File: src/rtl/pc_sel_pkg.sv
// Shared constants for the IF-stage next-PC selector.
// Channel indices double as redirect priorities (0 = highest).
package pc_sel_pkg;

    localparam int SRC_EXCEPT  = 0;
    localparam int SRC_ERET    = 1;
    localparam int SRC_REFETCH = 2;
    localparam int SRC_BRANCH  = 3;

    localparam logic [31:0] DEFAULT_RESET_VECTOR = 32'hBFC0_0000;

    // One extra code point encodes "sequential advance".
    function automatic int selWidth(input int numSrc);
        return $clog2(numSrc + 1);
    endfunction

endpackage

File: src/rtl/fixed_prio_arb.sv
// Find-first-one arbiter: lowest requesting index wins.
// Pure combinational; grant is zero when nothing requests.
module fixed_prio_arb
    import pc_sel_pkg::*;
#(
    parameter int N  = 4,
    parameter int GW = selWidth(N)
) (
    input  logic [N-1:0]  req,
    output logic [GW-1:0] grant,
    output logic          any
);

    always_comb begin
        grant = '0;
        for (int i = N - 1; i >= 0; i--) begin
            if (req[i]) begin
                grant = GW'(i);
            end
        end
    end

    assign any = |req;

endmodule

File: src/rtl/next_pc_unit.sv
// Fetch PC register with prioritised redirects, sequential
// advance and a one-entry buffer for back-pressured redirects.
module next_pc_unit
    import pc_sel_pkg::*;
#(
    parameter int PC_WIDTH    = 32,
    parameter int NUM_SRC     = 4,
    parameter int FETCH_BYTES = 8,
    parameter logic [PC_WIDTH-1:0] RESET_VECTOR =
        PC_WIDTH'(DEFAULT_RESET_VECTOR),
    localparam int SEL_W = selWidth(NUM_SRC)
) (
    input  logic                        clk,
    input  logic                        resetn,
    input  logic [NUM_SRC-1:0]          redirect_valid,
    input  logic [NUM_SRC*PC_WIDTH-1:0] redirect_target,
    input  logic                        fetch_ready,
    output logic                        fetch_valid,
    output logic [PC_WIDTH-1:0]         fetch_pc,
    output logic [SEL_W-1:0]            pc_sel,
    output logic                        redirect_pending,
    output logic                        fetch_pc_misalign
);

    localparam logic [PC_WIDTH-1:0] STEP =
        PC_WIDTH'(FETCH_BYTES);
    localparam logic [PC_WIDTH-1:0] ALIGN_MASK =
        ~(PC_WIDTH'(FETCH_BYTES - 1));
    localparam logic [SEL_W-1:0] SEL_SEQ =
        SEL_W'(NUM_SRC);

    logic [PC_WIDTH-1:0] pc;
    logic                validQ;
    logic                pending;
    logic [SEL_W-1:0]    pendingIdx;
    logic [PC_WIDTH-1:0] pendingTarget;

    logic [SEL_W-1:0]    winIdx;
    logic                anyRedir;
    logic [PC_WIDTH-1:0] winTarget;
    logic [PC_WIDTH-1:0] seqPc;
    logic [PC_WIDTH-1:0] nextPc;
    logic                hs;
    logic                capture;

    fixed_prio_arb #(
        .N  (NUM_SRC),
        .GW (SEL_W)
    ) uArb (
        .req   (redirect_valid),
        .grant (winIdx),
        .any   (anyRedir)
    );

    always_comb begin
        winTarget = '0;
        for (int i = 0; i < NUM_SRC; i++) begin
            if (winIdx == SEL_W'(i)) begin
                winTarget =
                    redirect_target[i*PC_WIDTH +: PC_WIDTH];
            end
        end
    end

    assign hs    = validQ & fetch_ready;
    assign seqPc = (pc & ALIGN_MASK) + STEP;

    // A same-cycle redirect always beats the buffered one.
    always_comb begin
        nextPc = seqPc;
        pc_sel = SEL_SEQ;
        if (anyRedir) begin
            nextPc = winTarget;
            pc_sel = winIdx;
        end else if (pending) begin
            nextPc = pendingTarget;
            pc_sel = pendingIdx;
        end
    end

    // Equal priority replaces (newer wins); lower is dropped.
    assign capture = validQ & !hs & anyRedir &
                     (!pending | (winIdx <= pendingIdx));

    always_ff @(posedge clk or negedge resetn) begin
        if (!resetn) begin
            pc     <= RESET_VECTOR;
            validQ <= 1'b0;
        end else begin
            validQ <= 1'b1;
            if (hs) begin
                pc <= nextPc;
            end else if (!validQ && anyRedir) begin
                pc <= winTarget;
            end
        end
    end

    always_ff @(posedge clk or negedge resetn) begin
        if (!resetn) begin
            pending       <= 1'b0;
            pendingIdx    <= '0;
            pendingTarget <= '0;
        end else if (hs) begin
            pending <= 1'b0;
        end else if (capture) begin
            pending       <= 1'b1;
            pendingIdx    <= winIdx;
            pendingTarget <= winTarget;
        end
    end

    assign fetch_valid       = validQ;
    assign fetch_pc          = pc;
    assign redirect_pending  = pending;
    assign fetch_pc_misalign = |pc[1:0];

endmodule

File: config.mk
export PLATFORM = ihp-sg13g2
export DESIGN_NAME = next_pc_unit
export DESIGN_NICKNAME = d
export VERILOG_FILES = /design/src/rtl/pc_sel_pkg.sv /design/src/rtl/fixed_prio_arb.sv /design/src/rtl/next_pc_unit.sv
export SDC_FILE = /design/constraint.sdc
export NUM_CORES = 1
export LEC_CHECK = 0
export BUFFER_PORTS_ARGS = -buffer_cell sg13g2_buf_2
export CAP_MARGIN = 15
export CORE_MARGIN = 18
export CORE_UTILIZATION = 54
export DETAILED_ROUTE_END_ITERATION = 10
export PLACE_DENSITY = 0.94
export SLEW_MARGIN = 40
export SYNTH_ARGS = -nofsm -noshare
export SYNTH_HDL_FRONTEND = slang
export SYNTH_SLANG_ARGS = --single-unit
File: constraint.sdc
create_clock -name clk -period 1.89 [get_ports clk]
set_input_delay 0.378 -clock clk [delete_from_list [all_inputs] [get_ports clk]]
set_output_delay 0.378 -clock clk [all_outputs]
set_load 0.005 [all_outputs]
File: ihp-sg13g2_excerpts/config.mk
# From ihp-sg13g2/config.mk (excerpt)
# The design's config.mk overrides what is set with ?=.
export DONT_USE_CELLS += \
sg13g2_lgcp_1 \
sg13g2_sighold \
sg13g2_slgcp_1 \
sg13g2_dfrbp_2
export MIN_ROUTING_LAYER    ?= Metal2
export MAX_ROUTING_LAYER    ?= Metal5
File: ihp-sg13g2_excerpts/tech.lef
# From ihp-sg13g2/lef/sg13g2_tech.lef (excerpt)
LAYER Metal2
  TYPE ROUTING ;
  DIRECTION VERTICAL ;
  PITCH 0.48 ;
  WIDTH 0.20 ;
END Metal2
LAYER Metal3
  TYPE ROUTING ;
  DIRECTION HORIZONTAL ;
  PITCH 0.42 ;
  WIDTH 0.20 ;
END Metal3
LAYER Metal4
  TYPE ROUTING ;
  DIRECTION VERTICAL ;
  PITCH 0.48 ;
  WIDTH 0.20 ;
END Metal4
LAYER Metal5
  TYPE ROUTING ;
  DIRECTION HORIZONTAL ;
  PITCH 0.42 ;
  WIDTH 0.20 ;
END Metal5
# From ihp-sg13g2/lef/sg13g2_stdcell.lef (excerpt)
SITE CoreSite
  CLASS CORE ;
  SIZE 0.48 BY 3.78 ;
END CoreSite
File: ihp-sg13g2_excerpts/setRC.tcl
# From ihp-sg13g2/setRC.tcl (excerpt)
# Resistance in kohm and capacitance in pF, per um of wire. Final timing uses extracted values instead.
set_layer_rc -layer Metal2 -resistance 2.53519E-03 -capacitance 1.69121E-04
set_layer_rc -layer Metal3 -resistance 1.54329E-03 -capacitance 1.82832E-04
set_layer_rc -layer Metal4 -resistance 6.31424E-04 -capacitance 1.66454E-04
set_layer_rc -layer Metal5 -resistance 6.84051E-04 -capacitance 8.57431E-05
set_wire_rc -signal -resistance 2.07259E-03 -capacitance 1.73072E-04
set_wire_rc -clock -resistance 2.48603E-03 -capacitance 1.44812E-04
File: ihp-sg13g2_excerpts/cells.lib
/* Excerpt of the cell library that the flow read, with its values unchanged. It holds, for a
   selection of cell families, the type with the most instances after synthesis. Some cells of the
   worst setup path after layout are included. Delay tables are given for some arcs of that path,
   cut to the rows and columns near its slews and loads. Where several tables fit an arc's edges,
   the slowest sets its delay; tables that set no delay on this path are left out. Further tables
   are examples, with their first few index points only. Everything else is left out. */
/* ihp-sg13g2/lib/sg13g2_stdcell_typ_1p20V_25C.lib */
library (sg13g2_stdcell_typ_1p20V_25C) {
  delay_model : table_lookup;
  capacitive_load_unit (1,pf);
  leakage_power_unit : "1pW";
  time_unit : "1ns";
  voltage_unit : "1V";
  input_threshold_pct_fall : 50;
  input_threshold_pct_rise : 50;
  nom_temperature : 25;
  nom_voltage : 1.2;
  output_threshold_pct_fall : 50;
  output_threshold_pct_rise : 50;
  slew_lower_threshold_pct_fall : 20;
  slew_lower_threshold_pct_rise : 20;
  slew_upper_threshold_pct_fall : 80;
  slew_upper_threshold_pct_rise : 80;
  operating_conditions (sg13g2_stdcell_typ_1p20V_25C) {
    process : 1;
    temperature : 25;
    voltage : 1.2;
  }
  power_lut_template (POWER_7x7ds1) {
    variable_1 : input_transition_time;
    variable_2 : total_output_net_capacitance;
  }
  lu_table_template (TIMING_DELAY_7x7ds1) {
    variable_1 : input_net_transition;
    variable_2 : total_output_net_capacitance;
  }
  power_lut_template (passive_POWER_7x1ds1) {
    variable_1 : input_transition_time;
  }
  cell (sg13g2_a21oi_1) {
    area : 9.072;
    cell_leakage_power : 114.477;
    pin (Y) {
      direction : "output";
      function : "!((A1*A2)+B1)";
    }
    pin (A1) {
      direction : "input";
      capacitance : 0.00301392;
    }
    pin (A2) {
      direction : "input";
      capacitance : 0.00304949;
    }
    pin (B1) {
      direction : "input";
      capacitance : 0.00287829;
    }
  }
  cell (sg13g2_a221oi_1) {
    area : 14.5152;
    pin (Y) {
      direction : "output";
      function : "!((A1*A2)+(B1*B2)+C1)";
      timing () {
        related_pin : "B1";
        timing_sense : negative_unate;
        timing_type : combinational;
        when : "(A1 * !A2 * B2 * !C1)";
        cell_rise (TIMING_DELAY_7x7ds1) {
          index_1 ("0.0186, 0.0966");
          index_2 ("0.001, 0.0234");
          values ( \
            "0.0954356, 0.296232", \
            "0.122105, 0.32595" \
          );
        }
      }
    }
    pin (A1) {
      direction : "input";
      capacitance : 0.00296655;
    }
    pin (A2) {
      direction : "input";
      capacitance : 0.00300247;
    }
    pin (B1) {
      direction : "input";
      capacitance : 0.00292453;
    }
    pin (B2) {
      direction : "input";
      capacitance : 0.00302059;
    }
    pin (C1) {
      direction : "input";
      capacitance : 0.0028559;
    }
  }
  cell (sg13g2_and4_1) {
    area : 14.5152;
    pin (X) {
      direction : "output";
      function : "(A*B*C*D)";
      timing () {
        related_pin : "C";
        timing_sense : positive_unate;
        timing_type : combinational;
        cell_rise (TIMING_DELAY_7x7ds1) {
          index_1 ("0.0966, 0.174");
          index_2 ("0.001, 0.0234");
          values ( \
            "0.163985, 0.247489", \
            "0.185561, 0.270213" \
          );
        }
      }
    }
    pin (A) {
      direction : "input";
      capacitance : 0.00236977;
    }
    pin (B) {
      direction : "input";
      capacitance : 0.00249579;
    }
    pin (C) {
      direction : "input";
      capacitance : 0.00249119;
    }
    pin (D) {
      direction : "input";
      capacitance : 0.00249915;
    }
  }
  cell (sg13g2_buf_1) {
    area : 7.2576;
    cell_leakage_power : 110.317;
    pin (X) {
      direction : "output";
      function : "A";
      timing () {
        related_pin : "A";
        timing_sense : positive_unate;
        timing_type : combinational;
        cell_fall (TIMING_DELAY_7x7ds1) {
          index_1 ("0.0186, 0.0966, 0.174");
          index_2 ("0.001, 0.0234, 0.039");
          values ( \
            "0.0526983, 0.107891, 0.142774", \
            "0.0854813, 0.142136, 0.177085", \
            "0.105421, 0.163464, 0.198522" \
          );
        }
      }
    }
    pin (A) {
      direction : "input";
      capacitance : 0.00226339;
    }
  }
  cell (sg13g2_dfrbpq_1) {
    area : 48.9888;
    cell_leakage_power : 510.516;
    pin (Q) {
      direction : "output";
      function : "IQ";
      timing () {
        related_pin : "CLK";
        timing_sense : non_unate;
        timing_type : rising_edge;
        cell_rise (TIMING_DELAY_7x7ds1) {
          index_1 ("0.0186, 0.0966");
          index_2 ("0.039, 0.0648, 0.108");
          values ( \
            "0.264872, 0.336742, 0.456284", \
            "0.303134, 0.374646, 0.494267" \
          );
        }
      }
    }
    pin (CLK) {
      direction : "input";
      capacitance : 0.00276968;
      internal_power () {
        rise_power (passive_POWER_7x1ds1) {
          index_1 ("0.0186, 0.0966");
          values ( \
            "0.0110468, 0.0106605" \
          );
        }
      }
    }
    pin (D) {
      direction : "input";
      capacitance : 0.00141962;
    }
    pin (RESET_B) {
      direction : "input";
      capacitance : 0.00508666;
    }
    ff (IQ,IQN) {
      clear : "RESET_B'";
      clocked_on : "CLK";
      next_state : "D";
    }
  }
  cell (sg13g2_nand2_1) {
    area : 7.2576;
    cell_leakage_power : 81.2456;
    pin (Y) {
      direction : "output";
      function : "!(A*B)";
    }
    pin (A) {
      direction : "input";
      capacitance : 0.00288593;
    }
    pin (B) {
      direction : "input";
      capacitance : 0.00297812;
    }
  }
  cell (sg13g2_nand4_1) {
    area : 10.8864;
    pin (Y) {
      direction : "output";
      function : "!(A*B*C*D)";
      timing () {
        related_pin : "D";
        timing_sense : negative_unate;
        timing_type : combinational;
        cell_fall (TIMING_DELAY_7x7ds1) {
          index_1 ("0.0186, 0.0966");
          index_2 ("0.001, 0.0234, 0.039");
          values ( \
            "0.0829563, 0.26089, 0.383439", \
            "0.108794, 0.289985, 0.412895" \
          );
        }
      }
    }
    pin (A) {
      direction : "input";
      capacitance : 0.00287103;
    }
    pin (B) {
      direction : "input";
      capacitance : 0.00301034;
    }
    pin (C) {
      direction : "input";
      capacitance : 0.00302907;
    }
    pin (D) {
      direction : "input";
      capacitance : 0.00299934;
    }
  }
  cell (sg13g2_nor4_1) {
    area : 10.8864;
    pin (Y) {
      direction : "output";
      function : "!(A+B+C+D)";
      timing () {
        related_pin : "C";
        timing_sense : negative_unate;
        timing_type : combinational;
        cell_rise (TIMING_DELAY_7x7ds1) {
          index_1 ("0.0186, 0.0966");
          index_2 ("0.001, 0.0234");
          values ( \
            "0.0976314, 0.364548", \
            "0.121566, 0.390387" \
          );
        }
      }
    }
    pin (A) {
      direction : "input";
      capacitance : 0.00298675;
    }
    pin (B) {
      direction : "input";
      capacitance : 0.003003;
    }
    pin (C) {
      direction : "input";
      capacitance : 0.00297233;
    }
    pin (D) {
      direction : "input";
      capacitance : 0.00283259;
    }
  }
  cell (sg13g2_o21ai_1) {
    area : 9.072;
    cell_leakage_power : 126.64;
    pin (Y) {
      direction : "output";
      function : "!((A1+A2)*B1)";
      internal_power () {
        related_pin : "B1";
        rise_power (POWER_7x7ds1) {
          index_1 ("0.0186, 0.0966, 0.174");
          index_2 ("0.001, 0.0234");
          values ( \
            "0.00172614, 0.00224959", \
            "0.00156982, 0.00200902", \
            "0.00172095, 0.00186158" \
          );
        }
      }
    }
    pin (A1) {
      direction : "input";
      capacitance : 0.00337155;
    }
    pin (A2) {
      direction : "input";
      capacitance : 0.0033406;
    }
    pin (B1) {
      direction : "input";
      capacitance : 0.00320963;
    }
  }
}
# Word level (Yosys, flattened, before mapping)

Cells that the tools add are included.

Flip-flop bits (word level): 69
Input port bits: 135

Add/sub/neg operators: 1
$lt $le $gt $ge: 1
Eq/ne operators: 3
Mux-type cells: 16
Bitwise operators: 6
Reductions and logical operators: 10

Operator list:

| cell                    | count |
|---|---|
| $mux W32                | 8 |
| $add A32 B4 Y32 const B | 1 |
| $mux W2                 | 4 |
| $eq A3 B2 Y1 const B    | 2 |
| $mux W3                 | 2 |
| $and A1 B1 Y1           | 4 |
| $reduce_bool A2 Y1      | 2 |
| $reduce_or A4 Y1        | 1 |
| $eq A3 B1 Y1 const B    | 1 |
| $le A3 B3 Y1            | 1 |
| $logic_not A1 Y1        | 3 |
| $logic_not A3 Y1        | 1 |
| $mux W1                 | 2 |
| $reduce_and A2 Y1       | 1 |
| $reduce_or A2 Y1        | 1 |
| $logic_and A1 B1 Y1     | 1 |
| $not A1 Y1              | 1 |
| $or A1 B1 Y1            | 1 |

# Logic depth before layout (Yosys ltp)

Depth in word-level cells: 11
Mapped depth: 9
Gate-level depth less buffers: 5

# Cells and area by module

Synthesis repeated with hierarchy kept, for this count alone.

Cells, all modules: 523
Area, all modules: 8982.5 µm²

By module, submodules not included:

| module         | instances | cells an instance | area an instance (µm²) |
|---|---|---|---|
| next_pc_unit   | 1         | 515               | 8906.3 |
| fixed_prio_arb | 1         | 8                 | 76.2 |

# Least setup slack after synthesis

OpenSTA, ideal clock, no wires.

Path type: in2reg
Start point: input redirect_valid[3]
End point: register pendingTarget[3]
Arrival: 1.452 ns
Required time: 1.768 ns
Path slack: 0.315 ns
Stages on the path: 8
Cells stage by stage: buf_16 > nor2b_2 > buf_8 > o21ai_1 > nor4_2 > nor3_2 > buf_8 > mux2_1

Word-level cells in the longest chain between the ends: 9
Elaborated cells on any way between the ends: 18
Classes of those cells: order compare (1); eq/ne (3); mux (8); bitwise (3); reduce/logical (3)

RTL lines:

| element                                              | RTL line            | source |
|---|---|---|
| start, declared                                      | next_pc_unit.sv:15  | `input logic [NUM_SRC-1:0] redirect_valid,` |
| branches (longest 9 deep; another with $le A3 B3 Y1) | n/a                 |  |
| end signal, assigned                                 | next_pc_unit.sv:109 | `pendingTarget <= winTarget;` |
| end, declared                                        | next_pc_unit.sv:36  | `logic [PC_WIDTH-1:0] pendingTarget;` |

Several ways; the timed one is not identified.
A chain may end at the register's enable or synchronous reset.

# Final worst setup path

Start point: register pc[11], in the netlist fetch_pc[11]
End point: register pc[19], in the netlist fetch_pc[19]

Word-level cells in the longest chain between the ends: 4

RTL lines:

| element                | RTL line           | source |
|---|---|---|
| start, declared        | next_pc_unit.sv:32 | `logic [PC_WIDTH-1:0] pc;` |
| start signal, assigned | next_pc_unit.sv:92 | `pc <= nextPc;` |
| start signal, assigned | next_pc_unit.sv:94 | `pc <= winTarget;` |
| $add A32 B4 Y32        | next_pc_unit.sv:66 | `assign seqPc = (pc & ALIGN_MASK) + STEP;` |
| $mux W32               | next_pc_unit.sv:75 | `end else if (pending) begin` |
| $mux W32               | next_pc_unit.sv:72 | `if (anyRedir) begin` |
| $mux W32               | next_pc_unit.sv:91 | `if (hs) begin` |

No other way between the ends.

# The excerpt's cells in the synthesized netlist

Instances and area:

| cell type                     | count | area (µm²) |
|---|---|---|
| dfrbpq_1                      | 68    | 3331.2 |
| o21ai_1                       | 65    | 589.7 |
| nand2_1                       | 49    | 355.6 |
| buf_1                         | 42    | 304.8 |
| a21oi_1                       | 38    | 344.7 |
| a221oi_1                      | 31    | 450.0 |
| nand4_1                       | 20    | 217.7 |
| nor4_1                        | 16    | 174.2 |
| and4_1                        | 3     | 43.5 |
| types not in the excerpt (28) | 315   | 3412.0 |
| all cells                     | 647   | 9223.5 |

# Worst setup path after layout, arc by arc

Extracted parasitics: loads include the wires, and delays are computed at the effective capacitance, not at the whole load.

Path type: reg2reg
Launch clock arrival: 0.3390 ns

Arcs:

| cell type | pins     | edges        | input wire delay (ns) | input slew (ns) | load (pF) | cell delay (ns) | output arrival (ns) |
|---|---|---|---|---|---|---|---|
| dfrbpq_1  | CLK -> Q | rise -> rise | 0.0000                | 0.0333          | 0.0416    | 0.2786          | 0.6176 |
| and4_1    | C -> X   | rise -> rise | 0.0007                | 0.1735          | 0.0086    | 0.2141          | 0.8324 |
| nand4_1   | D -> Y   | rise -> fall | 0.0001                | 0.0596          | 0.0106    | 0.1738          | 1.0062 |
| buf_1     | A -> X   | fall -> fall | 0.0002                | 0.1597          | 0.0229    | 0.1580          | 1.1644 |
| buf_1     | A -> X   | fall -> fall | 0.0002                | 0.0796          | 0.0248    | 0.1378          | 1.3024 |
| nor4_1    | C -> Y   | fall -> rise | 0.0002                | 0.0834          | 0.0123    | 0.2526          | 1.5551 |
| xnor2_1   | B -> Y   | rise -> fall | 0.0003                | 0.2722          | 0.0068    | 0.1329          | 1.6883 |
| a221oi_1  | B1 -> Y  | fall -> rise | 0.0001                | 0.0765          | 0.0091    | 0.1886          | 1.8770 |

Arrival: 1.8772 ns
Required time: 2.0615 ns
Path slack: 0.1844 ns

==> flow_summary.toml <==
[layout]
synthToLayoutAreaGrowth_pct = 21.9
n_fill_cell = 763
num_antenna_cells = 0
stdcell_count = 872
final-seq-area_um2 = 3330
drive_gt1_frac = 0.235
fin_nets = 997
multi_input_area_um2 = 5030

[sta]
worst_slew_pin_slew_ns = 0.367
slew_violations = 0
fin_skew_ns = 0.00672
relSlewSlack = 0.854
finalSetupTns_ns = 0
rsz0062_at_grt = "no"
setup_viol = 0
fmax_mhz = 586
hold_viol_final = 0
drv_fanout = 1
period_needed_ns = 1.71
finalCritPeriodShare = 0.902

[logic_synthesis]
avgSynthCellArea_um2 = 14.3
synth.largest_area_cell = "dfrbpq_1"
ys_top_cells_by_count = "dfrbpq_1, o21ai_1, nand2_1, nand3_1, buf_1"
yosys.area.top_type_share = 0.361
ys_seq_area_frac = 0.361
synth.distinct_cells = 37
synth_warnings = 1
yosysMostFrequentCell = "dfrbpq_1"
ys.flop_type = "dfrbpq_1"
synth_area_um2 = 9220
yosys_register_bits = 68
yosys-top-cells-area = "dfrbpq_1, o21ai_1, mux2_1, a221oi_1, nand3_1"
synth_cells = 647
syn_nets = 782

[clock_tree]
path_clk_slew_ns = 0.03
cts_tree = "done"
clock_tree.root_cell = "buf_4"
cts_resized = 0
cts_sinks = 68
htreeDepth = 4
cts_setup_buffers = 0
clock_path_buffers = 2
postCtsHoldBufs = 0
cts_buffers = 17
clock_latency_ns = 0.34

[worst_setup_path]
start_kind = "flop"
arrival_ns = 1.88
crit_fanout = 8
required_ns = 2.06
crit_type = "reg -> reg"
end_kind = "flop"

[global_route]
grt_pass1_wl_um = 40600
grt_pass1_vias = 5787
track_usage = 0.128
antenna_found_initial = 0
grt_max_degree = 17
grt-ovfl-total = 0

[detailed_routing]
drc = 0
viasPerCell = 6.95
route.vias.total = 6061
drt_wl_total_um = 26800
route.metal4.wl_um = 2630
drt-initial-drc-count = 611
wl_metal2_um = 11700
antenna_left = 0
wl_metal3_um = 12300
detail_route.wl_per_cell_um = 30.7
dr.pass1.iters = 5

[pwr]
swShare = 0.231
max-vdd-ir-drop_mv = 7.63
p_int_mw = 3.34
p_seq_frac = 0.565
p_leak_nw = 428
total_power_mw = 4.34
switching_power_mw = 1.00
p_clk_frac = 0.249
comb_power_share = 0.185
p_per_area_nw_per_um2 = 386

[floorplanning]
ios = 173
start_util = 0.552
rows = 34
die_width_um = 167
dieHeight_um = 167
fp.coreArea_um2 = 16700
nWellTaps = 0
dieArea_um2 = 27800

[job]
drv_cap = 0

[worst_hold_path]
holdCritPathClass = "reg -> reg"

[placement]
port_buffers = 172
hpwl_um = 20400
dp.cells = 843
gp_congestion = 0.626

[run_status]
violations = "max-fanout violations"
outcome = "complete, but fails checks"
[worst max-delay path: stages, from the launching register on]
cell	delay [ns]
dfrbpq_1	0.28
and4_1	0.21
nand4_1	0.17
buf_1	0.16
buf_1	0.14
nor4_1	0.25
xnor2_1	0.13
a221oi_1	0.19
[layout by cell type (no fill, tap or decap), types with 4 or more instances in the layout]
cell,count
a21o_1,11
a21oi_1,38
a221oi_1,31
a22oi_1,23
and2_1,15
and3_1,8
buf_1,88
buf_2,174
buf_8,17
dfrbpq_1,68
inv_1,44
mux2_1,29
nand2_1,49
nand2b_1,17
nand3_1,47
nand3b_1,10
nand4_1,20
nor2_1,32
nor2_2,4
nor2b_1,11
nor3_1,12
nor4_1,16
o21ai_1,65
or2_1,8
or4_1,7
xnor2_1,13
[kinds of logic after synthesis]
logic type / Yosys count / share of synthesized area
compound gates: 168 / 0.192
xor+xnor: 13 / 0.0205
buf+inv: 100 / 0.0932
flops: 68 / 0.361
mux: 29 / 0.0570
other cells: 1 / 0.000787
simple gates: 268 / 0.275
[cell type report]
cell class / instances / share of cell area
Clock buffer: 17 / 0.0349
Clock inverter: 12 / 0.00581
Inverter: 33 / 0.0161
Multi-Input combinational cell: 478 / 0.447
Sequential cell: 68 / 0.296
Tie cell: 1 / 0.000645
Timing Repair Buffer: 263 / 0.199
[worst paths after layout]
| path | from | cells after the start | slack [ns] | to |
|---|---|---|---|---|
| worst max-delay path | fetch_pc[11]$_DFFE_PN0P_ | 7 | 0.18 | fetch_pc[19]$_DFFE_PN0P_ |
| worst min-delay path | pendingTarget[22]$_DFFE_PN0P_ | 2 | 0.31 | pendingTarget[22]$_DFFE_PN0P_ |
| worst max register to register | fetch_pc[11]$_DFFE_PN0P_ | 7 | 0.18 | fetch_pc[19]$_DFFE_PN0P_ |
| worst min register to register | pendingTarget[22]$_DFFE_PN0P_ | 2 | 0.31 | pendingTarget[22]$_DFFE_PN0P_ |
| max in group asynchronous | resetn | 3 | 1.11 | pendingTarget[28]$_DFFE_PN0P_ |
| min in group asynchronous | resetn | 2 | 0.41 | pendingTarget[10]$_DFFE_PN0P_ |
[state kept, by name (all words and copies together) (netlist names)]
register,flops
fetch_pc,32
pendingTarget,32
pendingIdx,2
fetch_valid,1
redirect_pending,1
[routing by layer]
metal,GRT usage,vias up,share of wire
Metal1,-,2832,-
Metal2,0.313,2751,0.44
Metal3,0.206,462,0.46
Metal4,0.00701,16,0.098
Metal5,0,-,0.0031
[power groups by stage]
stage / clock (mW) / sequential (mW) / combinational, mW
after detailed placement: 0 / 2.46 / 0.769
after global routing: 1.14 / 2.48 / 0.876
after floorplan: 0 / 2.39 / 0.498
final: 1.08 / 2.45 / 0.805
after CTS: 1.08 / 2.45 / 0.794
after global placement: 0 / 2.45 / 0.750
[metrics by stage]
step / worst slack [ns] / hold slack, ns / cell area (µm²) / util
5_1_grt: 0.0810 / 0.313 / 11200 / 0.673
6_report: 0.184 / 0.312 / 11200 / 0.673
3_3_place_gp: 0.182 / 0.290 / 10800 / 0.645
3_5_place_dp: 0.115 / 0.292 / 10800 / 0.645
2_1_floorplan: 0.315 / 0.277 / 9220 / -
4_1_cts: 0.230 / 0.304 / 11200 / 0.673
Power figures use the tool's default switching activity.
